$ cat config.mk
export PLATFORM = ihp-sg13g2
export DESIGN_NAME = uart_rx_core_flat
export DESIGN_NICKNAME = d
export VERILOG_FILES = /design/src/rtl/uart_pkg.sv /design/src/rtl/uart_rx_core_if.sv /design/src/rtl/sync_2ff.sv /design/src/rtl/uart_rx_core.sv /design/src/flat_wrapper.sv
export SDC_FILE = /design/constraint.sdc
export NUM_CORES = 1
export LEC_CHECK = 0
export CORE_MARGIN = 30
export CORE_UTILIZATION = 50
export DETAILED_ROUTE_END_ITERATION = 10
export DONT_BUFFER_PORTS = 1
export GPL_TIMING_DRIVEN = 0
export PLACE_DENSITY_LB_ADDON = 0.08
export SLEW_MARGIN = 20
export SYNTH_ARGS = -nofsm -noshare
export SYNTH_HDL_FRONTEND = slang
export SYNTH_SLANG_ARGS = --single-unit
$ cat constraint.sdc
create_clock -name clk_i -period 1.11 [get_ports clk_i]
set_input_delay 0.1665 -clock clk_i [delete_from_list [all_inputs] [get_ports clk_i]]
set_output_delay 0.1665 -clock clk_i [all_outputs]
set_load 0.005 [all_outputs]
$ cat src/rtl/uart_pkg.sv
// Shared UART definitions: frame width, default bit timing and receiver states.
// Meant to be reused by the future uart_tx.
package uart_pkg;

    localparam int unsigned UART_DATA_BITS    = 8;
    localparam int unsigned UART_CLKS_PER_BIT = 434;

    typedef enum logic [2:0] {
        StIdle,
        StStart,
        StData,
        StStop,
        StBreak
    } uart_state_e;

endpackage

$ cat src/rtl/uart_rx_core_if.sv
// Serial line and received-byte outputs of the UART receiver.
// The master modport is the receiver's view; the slave modport is the consumer's view.
interface uart_rx_core_if;
    import uart_pkg::*;

    logic                      rx_i;
    logic [UART_DATA_BITS-1:0] data_o;
    logic                      valid_o;
    logic                      frame_err_o;
    logic                      busy_o;

    modport master (
        input  rx_i,
        output data_o,
        output valid_o,
        output frame_err_o,
        output busy_o
    );

    modport slave (
        output rx_i,
        input  data_o,
        input  valid_o,
        input  frame_err_o,
        input  busy_o
    );

endinterface

$ cat src/rtl/sync_2ff.sv
// Two-flop synchronizer for a single asynchronous input.
// The reset value is a parameter so idle-high lines do not glitch on reset release.
module sync_2ff #(
    parameter logic RESET_VAL = 1'b1
) (
    input  logic clk_i,
    input  logic rst_ni,
    input  logic d_i,
    output logic q_o
);

    logic r_meta;
    logic r_sync;

    always_ff @(posedge clk_i or negedge rst_ni) begin
        if (!rst_ni) begin
            r_meta <= RESET_VAL;
            r_sync <= RESET_VAL;
        end else begin
            r_meta <= d_i;
            r_sync <= r_meta;
        end
    end

    assign q_o = r_sync;

endmodule

$ cat src/rtl/uart_rx_core.sv
// 8N1 UART receiver: mid-bit sampling, start-glitch rejection, framing-error detection.
// A stop bit sampled low parks the FSM in StBreak until the line returns high.
module uart_rx_core
    import uart_pkg::*;
#(
    parameter int unsigned CLKS_PER_BIT = UART_CLKS_PER_BIT,
    parameter int unsigned DATA_BITS    = UART_DATA_BITS
) (
    input  logic            clk_i,
    input  logic            rst_i,
    uart_rx_core_if.master  bus
);

    localparam int unsigned CntW = $clog2(CLKS_PER_BIT);
    localparam int unsigned IdxW = $clog2(DATA_BITS);

    localparam logic [CntW-1:0] CntHalf = CntW'(CLKS_PER_BIT / 2 - 1);
    localparam logic [CntW-1:0] CntLast = CntW'(CLKS_PER_BIT - 1);
    localparam logic [IdxW-1:0] IdxLast = IdxW'(DATA_BITS - 1);

    logic w_rx_s;

    uart_state_e          r_state, w_state_d;
    logic [CntW-1:0]      r_cnt, w_cnt_d;
    logic [IdxW-1:0]      r_idx, w_idx_d;
    logic [DATA_BITS-1:0] r_shift, w_shift_d;
    logic [DATA_BITS-1:0] r_data, w_data_d;
    logic                 r_valid, w_valid_d;
    logic                 r_frame_err, w_frame_err_d;

    sync_2ff #(
        .RESET_VAL (1'b1)
    ) u_sync_rx (
        .clk_i  (clk_i),
        .rst_ni (rst_i),
        .d_i    (bus.rx_i),
        .q_o    (w_rx_s)
    );

    always_ff @(posedge clk_i or negedge rst_i) begin
        if (!rst_i) begin
            r_state     <= StIdle;
            r_cnt       <= '0;
            r_idx       <= '0;
            r_shift     <= '0;
            r_data      <= '0;
            r_valid     <= 1'b0;
            r_frame_err <= 1'b0;
        end else begin
            r_state     <= w_state_d;
            r_cnt       <= w_cnt_d;
            r_idx       <= w_idx_d;
            r_shift     <= w_shift_d;
            r_data      <= w_data_d;
            r_valid     <= w_valid_d;
            r_frame_err <= w_frame_err_d;
        end
    end

    always_comb begin
        w_state_d     = r_state;
        w_cnt_d       = r_cnt + 1'b1;
        w_idx_d       = r_idx;
        w_shift_d     = r_shift;
        w_data_d      = r_data;
        w_valid_d     = 1'b0;
        w_frame_err_d = 1'b0;

        unique case (r_state)
            StIdle: begin
                w_cnt_d = '0;
                if (!w_rx_s) begin
                    w_state_d = StStart;
                end
            end
            StStart: begin
                // Half a bit in: a line that is high again was only a glitch.
                if (r_cnt == CntHalf) begin
                    w_cnt_d   = '0;
                    w_idx_d   = '0;
                    w_state_d = w_rx_s ? StIdle : StData;
                end
            end
            StData: begin
                if (r_cnt == CntLast) begin
                    w_cnt_d   = '0;
                    w_shift_d = {w_rx_s, r_shift[DATA_BITS-1:1]};
                    w_idx_d   = r_idx + 1'b1;
                    if (r_idx == IdxLast) begin
                        w_state_d = StStop;
                    end
                end
            end
            StStop: begin
                if (r_cnt == CntLast) begin
                    w_cnt_d = '0;
                    if (w_rx_s) begin
                        w_data_d  = r_shift;
                        w_valid_d = 1'b1;
                        w_state_d = StIdle;
                    end else begin
                        w_frame_err_d = 1'b1;
                        w_state_d     = StBreak;
                    end
                end
            end
            StBreak: begin
                if (w_rx_s) begin
                    w_cnt_d   = '0;
                    w_state_d = StIdle;
                end
            end
            default: begin
                w_cnt_d   = '0;
                w_state_d = StIdle;
            end
        endcase
    end

    assign bus.data_o      = r_data;
    assign bus.valid_o     = r_valid;
    assign bus.frame_err_o = r_frame_err;
    assign bus.busy_o      = (r_state != StIdle);

endmodule

$ cat src/flat_wrapper.sv
// flat-port wrapper written by rule: the top's interface ports become plain ports
module uart_rx_core_flat import uart_pkg::*;
#(
    parameter int unsigned CLKS_PER_BIT = UART_CLKS_PER_BIT,
    parameter int unsigned DATA_BITS    = UART_DATA_BITS
)
  (clk_i, rst_i, bus_rx_i, bus_data_o, bus_valid_o, bus_frame_err_o, bus_busy_o);
  uart_rx_core_if bus_i ();
  input  logic clk_i;
  input  logic rst_i;
  input wire logic [$bits(bus_i.rx_i)-1:0] bus_rx_i;
  output wire logic [$bits(bus_i.data_o)-1:0] bus_data_o;
  output wire logic [$bits(bus_i.valid_o)-1:0] bus_valid_o;
  output wire logic [$bits(bus_i.frame_err_o)-1:0] bus_frame_err_o;
  output wire logic [$bits(bus_i.busy_o)-1:0] bus_busy_o;
  assign bus_i.rx_i = bus_rx_i;
  assign bus_data_o = bus_i.data_o;
  assign bus_valid_o = bus_i.valid_o;
  assign bus_frame_err_o = bus_i.frame_err_o;
  assign bus_busy_o = bus_i.busy_o;
  uart_rx_core #(.CLKS_PER_BIT(CLKS_PER_BIT), .DATA_BITS(DATA_BITS)) u_core (.clk_i(clk_i), .rst_i(rst_i), .bus(bus_i));
endmodule
; ---- Word-level counts from Yosys, hierarchy flattened
; Index checks and enable logic that the tools add are counted.
[classes]
mux = 22
reduce_logical = 8
eq_ne = 13
n_addsub = 2
[ops]
columns = op, n
row1 = 2-to-1 mux 3 bit, 9
row2 = 2-to-1 mux 9 bit, 3
row3 = case mux 9 bit (3 select lines), 1
row4 = case mux 3 bit (5 select lines), 1
row5 = adder 9 x 1 -> 9 bit (second input constant), 1
row6 = equality test 9 x 8 -> 1 bit (second input constant), 1
row7 = equality test 9 bit (second input constant), 1
row8 = != test 2 x 1 -> 1 bit (second input constant), 4
row9 = equality test 3 x 2 -> 1 bit (second input constant), 2
row10 = equality test 3 bit (second input constant), 2
row11 = 2-to-1 mux 1 bit, 6
row12 = case mux 3 bit (2 select lines), 1
row13 = AND reduction 3 bit, 2
row14 = AND reduction 6 bit, 1
row15 = != test 2 bit (second input constant), 2
row16 = adder 3 x 1 -> 3 bit (second input constant), 1
row17 = equality test 3 x 1 -> 1 bit (second input constant), 1
row18 = logical NOT 3 bit, 1
row19 = nonzero test 3 bit, 1
row20 = 2-to-1 mux 2 bit, 1
row21 = AND reduction 2 bit, 1
row22 = nonzero test 2 bit, 1
row23 = OR reduction 2 bit, 1
[totals]
wordCells = 54
ff_bits = 35
input_bits = 3

; ---- Longest topological paths before layout
; Gate-level depths: netlist (run 1).
[logic_depth]
depth_word = 4
mapped_depth = 7
ltp_nobuf = 5

; ---- Modules after synthesis
; From an unflattened synthesis (run 1), not the netlist that was laid out.
[unflattened]
cells_unflattened = 147
area_unflattened_um2 = 2903.0
[modules_own_cells]
columns = mod, instances, cells_each, seq_area_each_um2, area_per_inst_um2
row1 = uart_rx_core, 1, 143, 1616.6, 2790.5
row2 = sync_2ff, 1, 4, 98.0, 112.5

; ---- Worst setup path before layout (run 1)
; Ideal clock, no wire load.
[synth_path]
kind = register to register
start = reg u_core.r_cnt[3]
end = reg u_core.r_data[1] (netlist: u_core.bus.data_o[1])
setup_time_ps = 122
stages_incl_launch_ff = 7
setup_slack_ps = 29
arrival_ps = 959
n_path_buf = 1
path_cell_list = dfrbpq_1 > nand2b_2 > nor3_2 > nand4_1 > nor2_2 > buf_8 > mux2_1
[synth_between]
elab_chain_len = 2
[synth_lines]
columns = item, line
row1 = start: declaration, uart_rx_core.sv:24  ; logic [CntW-1:0] r_cnt, w_cnt_d;
row2 = start signal: assignment, uart_rx_core.sv:51  ; r_cnt <= w_cnt_d;
row3 = equality test 9 bit, uart_rx_core.sv:95  ; if (r_cnt == CntLast) begin
row4 = AND reduction 3 bit (no source line), n/a
row5 = end signal: assignment, uart_rx_core.sv:54  ; r_data <= w_data_d;
row6 = end: declaration, uart_rx_core.sv:27  ; logic [DATA_BITS-1:0] r_data, w_data_d;
; Every way passes these cells.
; A chain may end at the register's enable or synchronous reset.

; ---- Worst setup path after layout (run 1)
[layout_path]
start = reg u_core.r_cnt[3]
end = reg u_core.r_data[7] (netlist: u_core.bus.data_o[7])
; The elaborated chain is that of the path after synthesis.

==> results of run 1 <==
==> through the flow <==
step           power [mW]  instance area (µm²)
4_1_cts             2.925                 3297
2_1_floorplan       2.185                 2883
3_5_place_dp        2.266                 2919
5_1_grt             3.079                 3406
6_report            2.962                 3406
3_3_place_gp        2.251                 2883
==> power breakdown <==
group / switching [mW] / total (mW) / internal (mW)
Clock: 0.296 / 0.606 / 0.310
Combinational: 0.190 / 0.428 / 0.238
Sequential: 0.0794 / 1.93 / 1.85
Total: 0.566 / 2.96 / 2.40
==> cell usage after synthesis (3+ instances only) <==
master / number
mux2_1: 16
xor2_1: 3
nor3_1: 7
nand3_1: 6
nor4_1: 3
a21oi_1: 4
dfrbpq_1: 35
inv_1: 4
o21ai_1: 5
nand4_1: 3
xnor2_1: 4
nand2_1: 10
buf_8: 3
nor2_1: 16
a21o_1: 3
nand2b_1: 5
==> cell families after synthesis <==
group | after synthesis | share of synthesized area [%]
AO/OA/AOI/OAI | 12 | 4.154
XOR/XNOR | 7 | 3.524
buffers and inverters | 8 | 3.524
flip-flops | 35 | 59.47
multiplexers | 16 | 10.07
AND/OR/NAND/NOR | 61 | 19.26
==> state kept, by name (all words and copies together) (netlist names) <==
register                 cells
u_core.r_cnt                 9
u_core.bus.data_o            8
u_core.r_shift               8
u_core.r_idx                 3
u_core.r_state               3
u_core.bus.frame_err_o       1
u_core.bus.valid_o           1
u_core.u_sync_rx.q_o         1
u_core.u_sync_rx.r_meta      1
==> worst max-delay path by stage <==
stage,from,endpoint,slack [ps],depth (start not counted)
6_report,u_core.r_cnt[3],u_core.bus.data_o[7],-50,7
2_1_floorplan,u_core.r_cnt[3],u_core.bus.data_o[1],30,6
3_3_place_gp,u_core.r_cnt[3],u_core.bus.data_o[1],-110,6
4_1_cts,u_core.r_cnt[0],u_core.bus.data_o[1],-30,7
3_5_place_dp,u_core.r_state[1],u_core.bus.data_o[1],-390,8
5_1_grt,u_core.r_cnt[3],u_core.bus.data_o[0],-100,7
==> repair_timing <==
action                     4_1_cts  5_1_grt
gates cloned                     0        0
setup endpoints to repair       26       23
gates resized for setup         25       12
setup buffers                   12        8
pin swaps                        7        7
hold endpoints to repair         1        0
hold buffers                     1        0
==> per-layer routing <==
layer	routed length (µm)	GRT usage (%)	part of all wire, %
Metal2	2368	8.996	52
Metal5	0	0	0
Metal3	2011	5.681	45
Metal4	134	0	3.0
==> layout by cell type, fill, tap and decap left out <==
cell type / n
nor4_1: 2
dfrbpq_1: 28
xor2_1: 3
o21ai_1: 5
mux2_1: 16
nor3_2: 5
dlygate4sd3_1: 1
nand2b_1: 4
buf_2: 3
a21o_1: 3
nor3_1: 4
inv_1: 9
buf_4: 10
xnor2_1: 4
buf_16: 1
nand3_1: 6
a21oi_1: 3
or2_1: 1
nand2b_2: 3
nand3b_1: 2
nor2b_1: 1
and3_1: 1
nor2_1: 15
nand2_1: 9
nor2b_2: 1
buf_8: 7
nand2_2: 1
dfrbpq_2: 7
nor2_2: 2
nor4_2: 1
nand4_1: 3
buf_1: 15
a21oi_2: 1
==> layout make-up <==
cell class              count  area [µm²]  share of cell area, %
repair buffers             26       344.7                  10.12
clock buffers               9       130.6                  3.836
multi-input cells          96        1121                  32.92
plain buffers               2       32.66                 0.9590
flip-flops and latches     35        1727                  50.72
inverters                   4       21.77                 0.6393
clock inverters             5       27.22                 0.7991
==> summary.txt, run 1 <==
Status
  – Status: complete, but fails checks
  – Violated checks: negative setup slack

Layout
  – Nets: 177
  – Share of layout cells above drive strength 1: 23.73%
  – Area grow syn2layout: 18.12%
  – Filler instances: 276
  – Util after Layout: 59.78%
  – ANT cells: 0
  – Final std cells w/o fill: 177

Yosys
  – Synth area leaders: dfrbpq_1 (59%), mux2_1 (10%), nor2_1 (4.0%)
  – Largest area contributor in the netlist: dfrbpq_1
  – Register area share after synthesis: 59.47%
  – Syn Nets: 142
  – Mapped Cells: 139
  – Post-synthesis area per instance: 20.74 µm²
  – Netlist cell types: 24
  – Synth Register Bits: 35
  – Synth Cell Area: 2883 µm²
  – Ys Warns: 1
  – Top_reg_cell synth: dfrbpq_1
  – Yosys top cell area share: 59.47%

GRT
  – Vias in the first global route: 1132
  – Gr usage total: 3.575%
  – Grt ovf: 0
  – Largest net degree at the start of global routing: 36
  – Global-route wire length before repair: 7.070 mm
  – Initial antenna violation count: 0

Pwr
  – Pwr/cell area: 869.7 nW/µm²
  – VDD IR max: 4.117 mV
  – Pleak: 168.2 nW

Clock network
  – Clk pin slew, worst setup/hold paths: 40 ps
  – CTS tree: built
  – Clock Latency Late Sink: 220 ps
  – Root Driver: buf_4
  – Total CTS buffers: 9
  – Max clock buf depth: 2
  – H-tree level count: 3
  – Sink Count: 35

Timing
  – Max-fanout violation count: 0
  – Worst setup margin: -51.41 ps
  – Fin. Hold Viols: 0
  – Endpoints failing setup: 9
  – RSZ-0062 raised after global routing: yes
  – Worst Hold Margin: 42.55 ps
  – TNS Setup: -380.3 ps
  – Headroom to the max-slew limit: 92.08%
  – Layout Skew: 3.372 ps
  – Period minus WS final: 1161 ps
  – Slew @ Worst Pin: 198.6 ps
  – Slew Viols, Final: 0
  – FMAX: 861.0 MHz
  – Final Cycle Share: 104.6%

Routing
  – Final ANT Viol Nets: 0
  – Final WL: 4.515 mm
  – DRC: 0
  – WL/cell: 25.51 µm
  – Vias: 1116
  – Pre-antenna DRT Iters: 4
  – Vias per cell: 6.305
  – Starting DRT DRC Count: 41

Die
  – Initial Utilization: 50.61%
  – Die Y-Extent: 135.9 µm
  – Width of the die: 135.9 µm
  – Die area: 18480 µm²
  – # Taps: 0
  – # rows: 20
  – Ports: 14
  – Core Box Area: 5697 µm²

Worst setup path
  – RR Startpoint: u_core.r_cnt[3]
  – Worst R2R Path Depth: 7
  – Buffers plus inverters on the worst setup path: 2
  – CP Launch Type: flop
  – Worst Setup Path Type: reg2reg
  – Worst EP required: 1210 ps
  – Largest fanout on the critical path: 8
  – Largest delay share family, worst path: simple AND/OR/NAND/NOR gates
  – Worst r2r dst: u_core.bus.data_o[7]
  – Worst setup EP type: flop
  – CP max-delay cell: dfrbpq_2
  – Worst-path cell chain: nand2b_2 -> nor3_2 -> nand4_1 -> nor2_2 -> buf_8 -> buf_16 -> mux2_1
  – Setup slack, reg-to-reg: -50 ps
  – Worst path arrival time: 1270 ps
  – Max incr delay on CP: 200 ps

Place
  – IO buf count: 0
  – Cells after DPL: 144
  – DP HPWL: 3.048 mm
  – Worst slack at placement: -388.3 ps
  – Gpl congestion: 0.4636

Worst hold path
  – Hold crit path type: in2async

Job
  – Number of max-cap violations: 0
Power figures use the tool's default switching activity.
==> inputs of run 2 (changes only) <==
Settings changed: BUFFER_PORTS_ARGS set to -buffer_cell sg13g2_buf_4, DONT_BUFFER_PORTS 1 to unset.
==> run 2 against run 1 <==
Against the previous run:
- the run still ends with negative setup slack unresolved
- first-iteration DRC count grew 120%
- global-route usage grew 0.10 points
- via count grew 4.0%
- worst setup slack gained 29 ps
- clock power is essentially flat
- non-clock buffer count grew 17
- sequential cell count is the same
- die area is the same
- wire length grew 2.5%
- core utilization grew 2.9 points
==> summary.txt, run 2 (synthesis results as in run 1) <==
Status
  – Status: complete, but fails checks
  – Violated checks: negative setup slack

Layout
  – Most frequent cells in the layout: dfrbpq_1 (29), buf_4 (22), buf_1 (21), mux2_1 (16), nor2_1 (15)
  – Final std cells w/o fill: 194 (+9.6%)
  – Nets: 194 (+9.6%)
  – ANT cells: 0 (unchanged)
  – Share of layout cells above drive strength 1: 28.87% (+5.1 points)
  – Register Area: 1725 µm² (-0.11%)
  – Largest Register: u_core.r_cnt
  – Util after Layout: 62.71% (+2.9 points)
  – Commonest non-fill, non-tap cell in the layout: dfrbpq_1
  – Final Cell Area: 3573 µm² (+4.9%)
  – Multi-input gate area: 1139 µm² (+1.6%)
  – Filler instances: 285 (+3.3%)
  – Max reg flops: 9 (unchanged)
  – Area grow syn2layout: 23.91%

Timing
  – TNS Setup: -138.8 ps (+241.5 ps)
  – Final Cycle Share: 102.1% (-2.6 points)
  – RSZ-0062 raised after global routing: yes
  – Period minus WS final: 1133 ps (-28.50 ps)
  – Endpoints failing setup: 9 (unchanged)
  – Slew Viols, Final: 0 (unchanged)
  – Fin. Hold Viols: 0 (unchanged)
  – FMAX: 882.7 MHz (+2.5%)
  – Layout Skew: 6.670 ps (+3.298 ps)
  – Slew @ Worst Pin: 234.9 ps (+36.39 ps)
  – Max-fanout violation count: 0 (unchanged)
  – Worst Hold Margin: 59.00 ps (+16.45 ps)
  – Headroom to the max-slew limit: 90.63% (-1.5 points)
  – Worst setup margin: -22.90 ps (+28.50 ps)

GRT
  – Grt ovf: 0 (unchanged)
  – Largest net degree at the start of global routing: 9 (-75%)
  – Initial antenna violation count: 0 (unchanged)
  – Gr usage total: 3.675% (+0.10 points)
  – Vias in the first global route: 1148 (+1.4%)
  – Global-route wire length before repair: 7.192 mm (+1.7%)

Place
  – DP HPWL: 3.230 mm (+6.0%)
  – Gpl congestion: 0.4667 (+0.67%)
  – Cells after DPL: 162 (+13%)
  – IO buf count: 13 (+13)
  – Placed cell areas: 3144 µm² (+7.7%)
  – Worst slack at placement: -355.1 ps (+33.28 ps)

Worst setup path
  – Worst EP required: 1210 ps (about the same)
  – Worst R2R Path Depth: 7 (unchanged)
  – Worst r2r dst: u_core.bus.data_o[1]
  – Setup slack, reg-to-reg: -20 ps (+30 ps)
  – CP Launch Type: flop
  – Worst path arrival time: 1240 ps (-30 ps)
  – Worst setup EP type: flop
  – Largest fanout on the critical path: 8 (unchanged)
  – Worst Setup Path Type: reg2reg
  – RR Startpoint: u_core.r_cnt[3]

Die
  – Ports: 14 (unchanged)
  – Die area: 18480 µm² (unchanged)
  – # rows: 20 (unchanged)
  – # Taps: 0 (unchanged)
  – Core Box Area: 5697 µm² (unchanged)
  – Initial Utilization: 50.61% (unchanged)
  – Width of the die: 135.9 µm (unchanged)
  – Die Y-Extent: 135.9 µm (unchanged)

Clock network
  – Max clock buf depth: 2 (unchanged)
  – Total CTS buffers: 9 (unchanged)
  – Sink Count: 35 (unchanged)
  – Root Driver: buf_4
  – H-tree level count: 3 (unchanged)
  – Clock Latency Late Sink: 220 ps (about the same)
  – CTS tree: built
  – CTS Hold Bufs: 0 (-1)
  – Clk pin slew, worst setup/hold paths: 40 ps (about the same)

Routing
  – Vias per cell: 5.985 (-5.1%)
  – Starting DRT DRC Count: 90 (+120%)
  – Final ANT Viol Nets: 0 (unchanged)
  – Final WL: 4.630 mm (+2.5%)
  – Routed length on Metal3: 2.031 mm (+0.99%)
  – Wire length on Metal2: 2.517 mm (+6.3%)
  – WL/cell: 23.87 µm (-6.4%)
  – DRC: 0 (unchanged)
  – Pre-antenna DRT Iters: 4 (unchanged)
  – Metal4 WL: 80 µm (-40%)
  – Vias: 1161 (+4.0%)

Job
  – Number of max-cap violations: 0 (unchanged)

Worst hold path
  – Hold crit path type: in2reg
  – Worst Hold Path Cells: 2
  – Hold endpoint: u_core.u_sync_rx.r_meta
  – Min-delay src: bus_rx_i

Pwr
  – Pwr/cell area: 832.5 nW/µm² (-4.3%)
  – Pwr Total: 2.974 mW (+0.41%)
  – VDD IR max: 15.27 mV (+270%)
  – Pleak: 155.3 nW (-7.6%)
## run 2: cell types whose count changed in the layout (fill, tap and decap cells not counted), moves of 2 or more
cell	before	now
buf_1	15	21
nor3_2	5	7
nor3_1	4	2
buf_4	10	22
buf_2	3	5
## run 2: worst max path at each step
stage | start | endpoint | cells past startpoint
after detailed placement | u_core.r_state[1] | u_core.bus.data_o[6] | 8
after global placement | u_core.r_cnt[3] | u_core.r_state[0] | 5
after CTS | u_core.r_cnt[3] | u_core.bus.data_o[1] | 7
final | u_core.r_cnt[3] | u_core.bus.data_o[1] | 7
after floorplan | u_core.r_cnt[3] | u_core.bus.data_o[1] | 6
after global routing | u_core.r_cnt[3] | u_core.bus.data_o[6] | 7
## run 2: repair_timing
| item | in CTS | in global routing |
|---|---|---|
| pin swaps | 7 | 13 |
| endpoints found under the setup margin | 25 | 28 |
| setup buffers | 17 | 5 |
| gates resized for setup | 20 | 13 |
## run 2: worst max-delay path, cell delays in order, from the launching register on
cell	delay, ps
dfrbpq_2	190
nand2b_2	120
nor3_2	130
nand4_1	130
buf_2	120
nor2_2	80
buf_8	100
mux2_1	160
## run 2: report_power, final
group	internal (mW)	switching [mW]	total (mW)
Combinational	0.236	0.210	0.446
Sequential	1.84	0.0791	1.92
Clock	0.310	0.294	0.604
Total	2.39	0.583	2.97
## run 2: routing by layer
metal	track usage [%]	vias up	part of all wire [%]
Metal5	0	-	0
Metal3	5.798	17	44
Metal4	0.02541	0	1.7
Metal2	9.276	527	54
Metal1	-	617	-
## run 2: cell type report
class,count,area share [%]
timing repair buffer,43,13.86
multi-input combinational,96,31.89
clock buffer,9,3.657
inverter,4,0.6094
clock inverter,5,0.7618
sequential,35,48.30
buffer,2,0.9142
==> inputs of run 3 (changes only) <==
Clock period 1.11 ns to 1.1 ns, I/O delays scaled along.
==> run 3 against run 2 <==
Against the previous run:
- the run still ends with negative setup slack unresolved
- die area stayed put
- first-iteration DRC count rose by 2.2%
- cell area increased by 2.5%
- via count up 2.6%
- critical path depth did not move
- non-clock buffer count grew 9
- wire length is 4.1% higher
- register-to-register slack about the same
- clock skew decreased by 2.9 ps
- critical path type unchanged
==> summary.txt, run 3 (synthesis results as in run 1) <==
Place
  – Worst slack at placement: -365.1 ps (-10.00 ps)
  – Gpl congestion: 0.4667 (unchanged)
  – Placed cell areas: 3144 µm² (unchanged)
  – DP HPWL: 3.230 mm (unchanged)
  – IO buf count: 13 (unchanged)

Layout
  – Nets: 203 (+4.6%)
  – Util after Layout: 64.27% (+1.6 points)
  – Area grow syn2layout: 27.00%
  – Most frequent cells in the layout: buf_1 (28), dfrbpq_1 (27), buf_4 (25), mux2_1 (16), nor2_1 (14)
  – Share of layout cells above drive strength 1: 31.03% (+2.2 points)
  – Max reg flops: 9 (unchanged)
  – Commonest non-fill, non-tap cell in the layout: buf_1
  – Final Cell Area: 3661 µm² (+2.5%)
  – Largest Register: u_core.r_cnt
  – ANT cells: 0 (unchanged)

Pwr
  – Combinational group share of total power: 16.9% (+1.9 points)
  – Clock Power Share: 19.9% (-0.4 points)
  – Pwr/cell area: 835.7 nW/µm² (+0.39%)
  – Sw Ratio: 19.97% (+0.35 points)
  – Pleak: 150.8 nW (-2.9%)
  – Sw power: 0.6110 mW (+4.7%)
  – VDD IR max: 15.37 mV (+0.65%)
  – Flop pwr share: 63.3% (-1.4 points)
  – Pint: 2.449 mW (+2.4%)

Timing
  – TNS Setup: -238.0 ps (-99.19 ps)
  – Worst setup margin: -35.62 ps (-12.71 ps)
  – Layout Skew: 3.747 ps (-2.922 ps)
  – Slew @ Worst Pin: 235.8 ps (+0.8607 ps)
  – Headroom to the max-slew limit: 90.60% (about the same)
  – Final Cycle Share: 103.2% (+1.2 points)
  – Slew Viols, Final: 0 (unchanged)
  – Period minus WS final: 1136 ps (+2.714 ps)
  – Max-fanout violation count: 0 (unchanged)
  – RSZ-0062 raised after global routing: yes
  – FMAX: 880.6 MHz (-0.24%)
  – Endpoints failing setup: 8 (-1)
  – Fin. Hold Viols: 0 (unchanged)
  – Worst Hold Margin: 56.44 ps (-2.554 ps)

Die
  – # rows: 20 (unchanged)
  – # Taps: 0 (unchanged)
  – Ports: 14 (unchanged)
  – Die area: 18480 µm² (unchanged)
  – Core Box Area: 5697 µm² (unchanged)
  – Die Y-Extent: 135.9 µm (unchanged)
  – Width of the die: 135.9 µm (unchanged)
  – Initial Utilization: 50.61% (unchanged)

Status
  – Status: complete, but fails checks
  – Violated checks: negative setup slack

Worst setup path
  – CP Launch Type: flop
  – Worst path arrival time: 1240 ps (about the same)
  – CP max-delay cell: dfrbpq_2
  – Worst EP required: 1210 ps (about the same)
  – Worst Setup Path Type: reg2reg
  – Worst setup EP type: flop
  – Worst-path cell chain: nand2b_2 -> nor3_2 -> nand4_1 -> buf_2 -> nor2_2 -> buf_8 -> mux2_1
  – Largest fanout on the critical path: 8 (unchanged)
  – Max incr delay on CP: 190 ps (about the same)

Clock network
  – H-tree level count: 3 (unchanged)
  – Clk pin slew, worst setup/hold paths: 40 ps (about the same)
  – Total CTS buffers: 9 (unchanged)
  – Max clock buf depth: 2 (unchanged)
  – Sink Count: 35 (unchanged)
  – Clock Latency Late Sink: 220 ps (about the same)
  – CTS tree: built
  – Root Driver: buf_4

Routing
  – Final WL: 4.818 mm (+4.1%)
  – Pre-antenna DRT Iters: 4 (unchanged)
  – Starting DRT DRC Count: 92 (+2.2%)
  – Final ANT Viol Nets: 0 (unchanged)
  – Vias: 1191 (+2.6%)
  – WL/cell: 23.73 µm (-0.55%)
  – DRC: 0 (unchanged)
  – Vias per cell: 5.867 (-2.0%)

GRT
  – Grt ovf: 0 (unchanged)
  – Gr usage total: 3.747% (+0.072 points)
  – Initial antenna violation count: 0 (unchanged)
  – Largest net degree at the start of global routing: 9 (unchanged)
  – Vias in the first global route: 1162 (+1.2%)
  – Global-route wire length before repair: 7.351 mm (+2.2%)

Worst hold path
  – Hold crit path type: in2reg

Job
  – Number of max-cap violations: 0 (unchanged)
==> run 3: path summary, 6_finish.rpt <==
check | from | end | slack, ps | cells past startpoint
worst min register to register | u_core.u_sync_rx.r_meta | u_core.u_sync_rx.q_o | 200 | 0
min in group asynchronous | rst_i | u_core.u_sync_rx.r_meta | 300 | 2
worst max register to register | u_core.r_cnt[3] | u_core.bus.data_o[1] | -40 | 7
worst max-delay path | u_core.r_cnt[3] | u_core.bus.data_o[1] | -40 | 7
max in group asynchronous | rst_i | u_core.bus.data_o[6] | 440 | 3
worst min-delay path | bus_rx_i | u_core.u_sync_rx.r_meta | 60 | 2
==> run 3: power by group through the flow <==
stage,sequential [mW],combinational (mW),clock [mW]
floorplan,1.93,0.272,0
global placement,1.95,0.356,0
detailed placement,1.95,0.378,0
CTS,1.93,0.456,0.630
global route,1.95,0.564,0.674
finish,1.94,0.517,0.608
==> run 3: critical path, delay by kind of cell, from the launching register on <==
| family | cells | cell delay, ps |
|---|---|---|
| DFF | 1 | 190 |
| muxes | 1 | 160 |
| buffers and inverters | 2 | 220 |
| and+or+nand+nor | 4 | 450 |
==> run 3: stage by stage <==
| step | power (mW) | cells |
|---|---|---|
| final | 3.060 | 203 |
| after global placement | 2.306 | 152 |
| after CTS | 3.018 | 196 |
| after detailed placement | 2.330 | 162 |
| after global routing | 3.183 | 203 |
| after floorplan | 2.205 | 139 |
==> run 3: area by class of cell <==
cell class                      count  area (µm²)
Buffer                              2       32.66
Clock buffer                        9       130.6
Clock inverter                      5       27.22
Fill cell                         281        2036
Inverter                            4       23.59
Multi-Input combinational cell     96        1152
Sequential cell                    35        1729
Timing Repair Buffer               52       566.1
==> run 3: routing by layer <==
layer / global-route usage, % / up-vias / wire, µm
Metal1: - / 632 / -
Metal4: 0.02541 / 0 / 67
Metal2: 9.530 / 541 / 2691
Metal5: 0 / - / 0
Metal3: 5.857 / 18 / 2060
==> run 3: repair_timing <==
item / CTS / global route
hold buffers: 0 / 0
setup buffers: 22 / 9
hold endpoints to repair: 0 / 0
gates resized for setup: 21 / 18
pin swaps: 7 / 14
setup endpoints to repair: 25 / 29
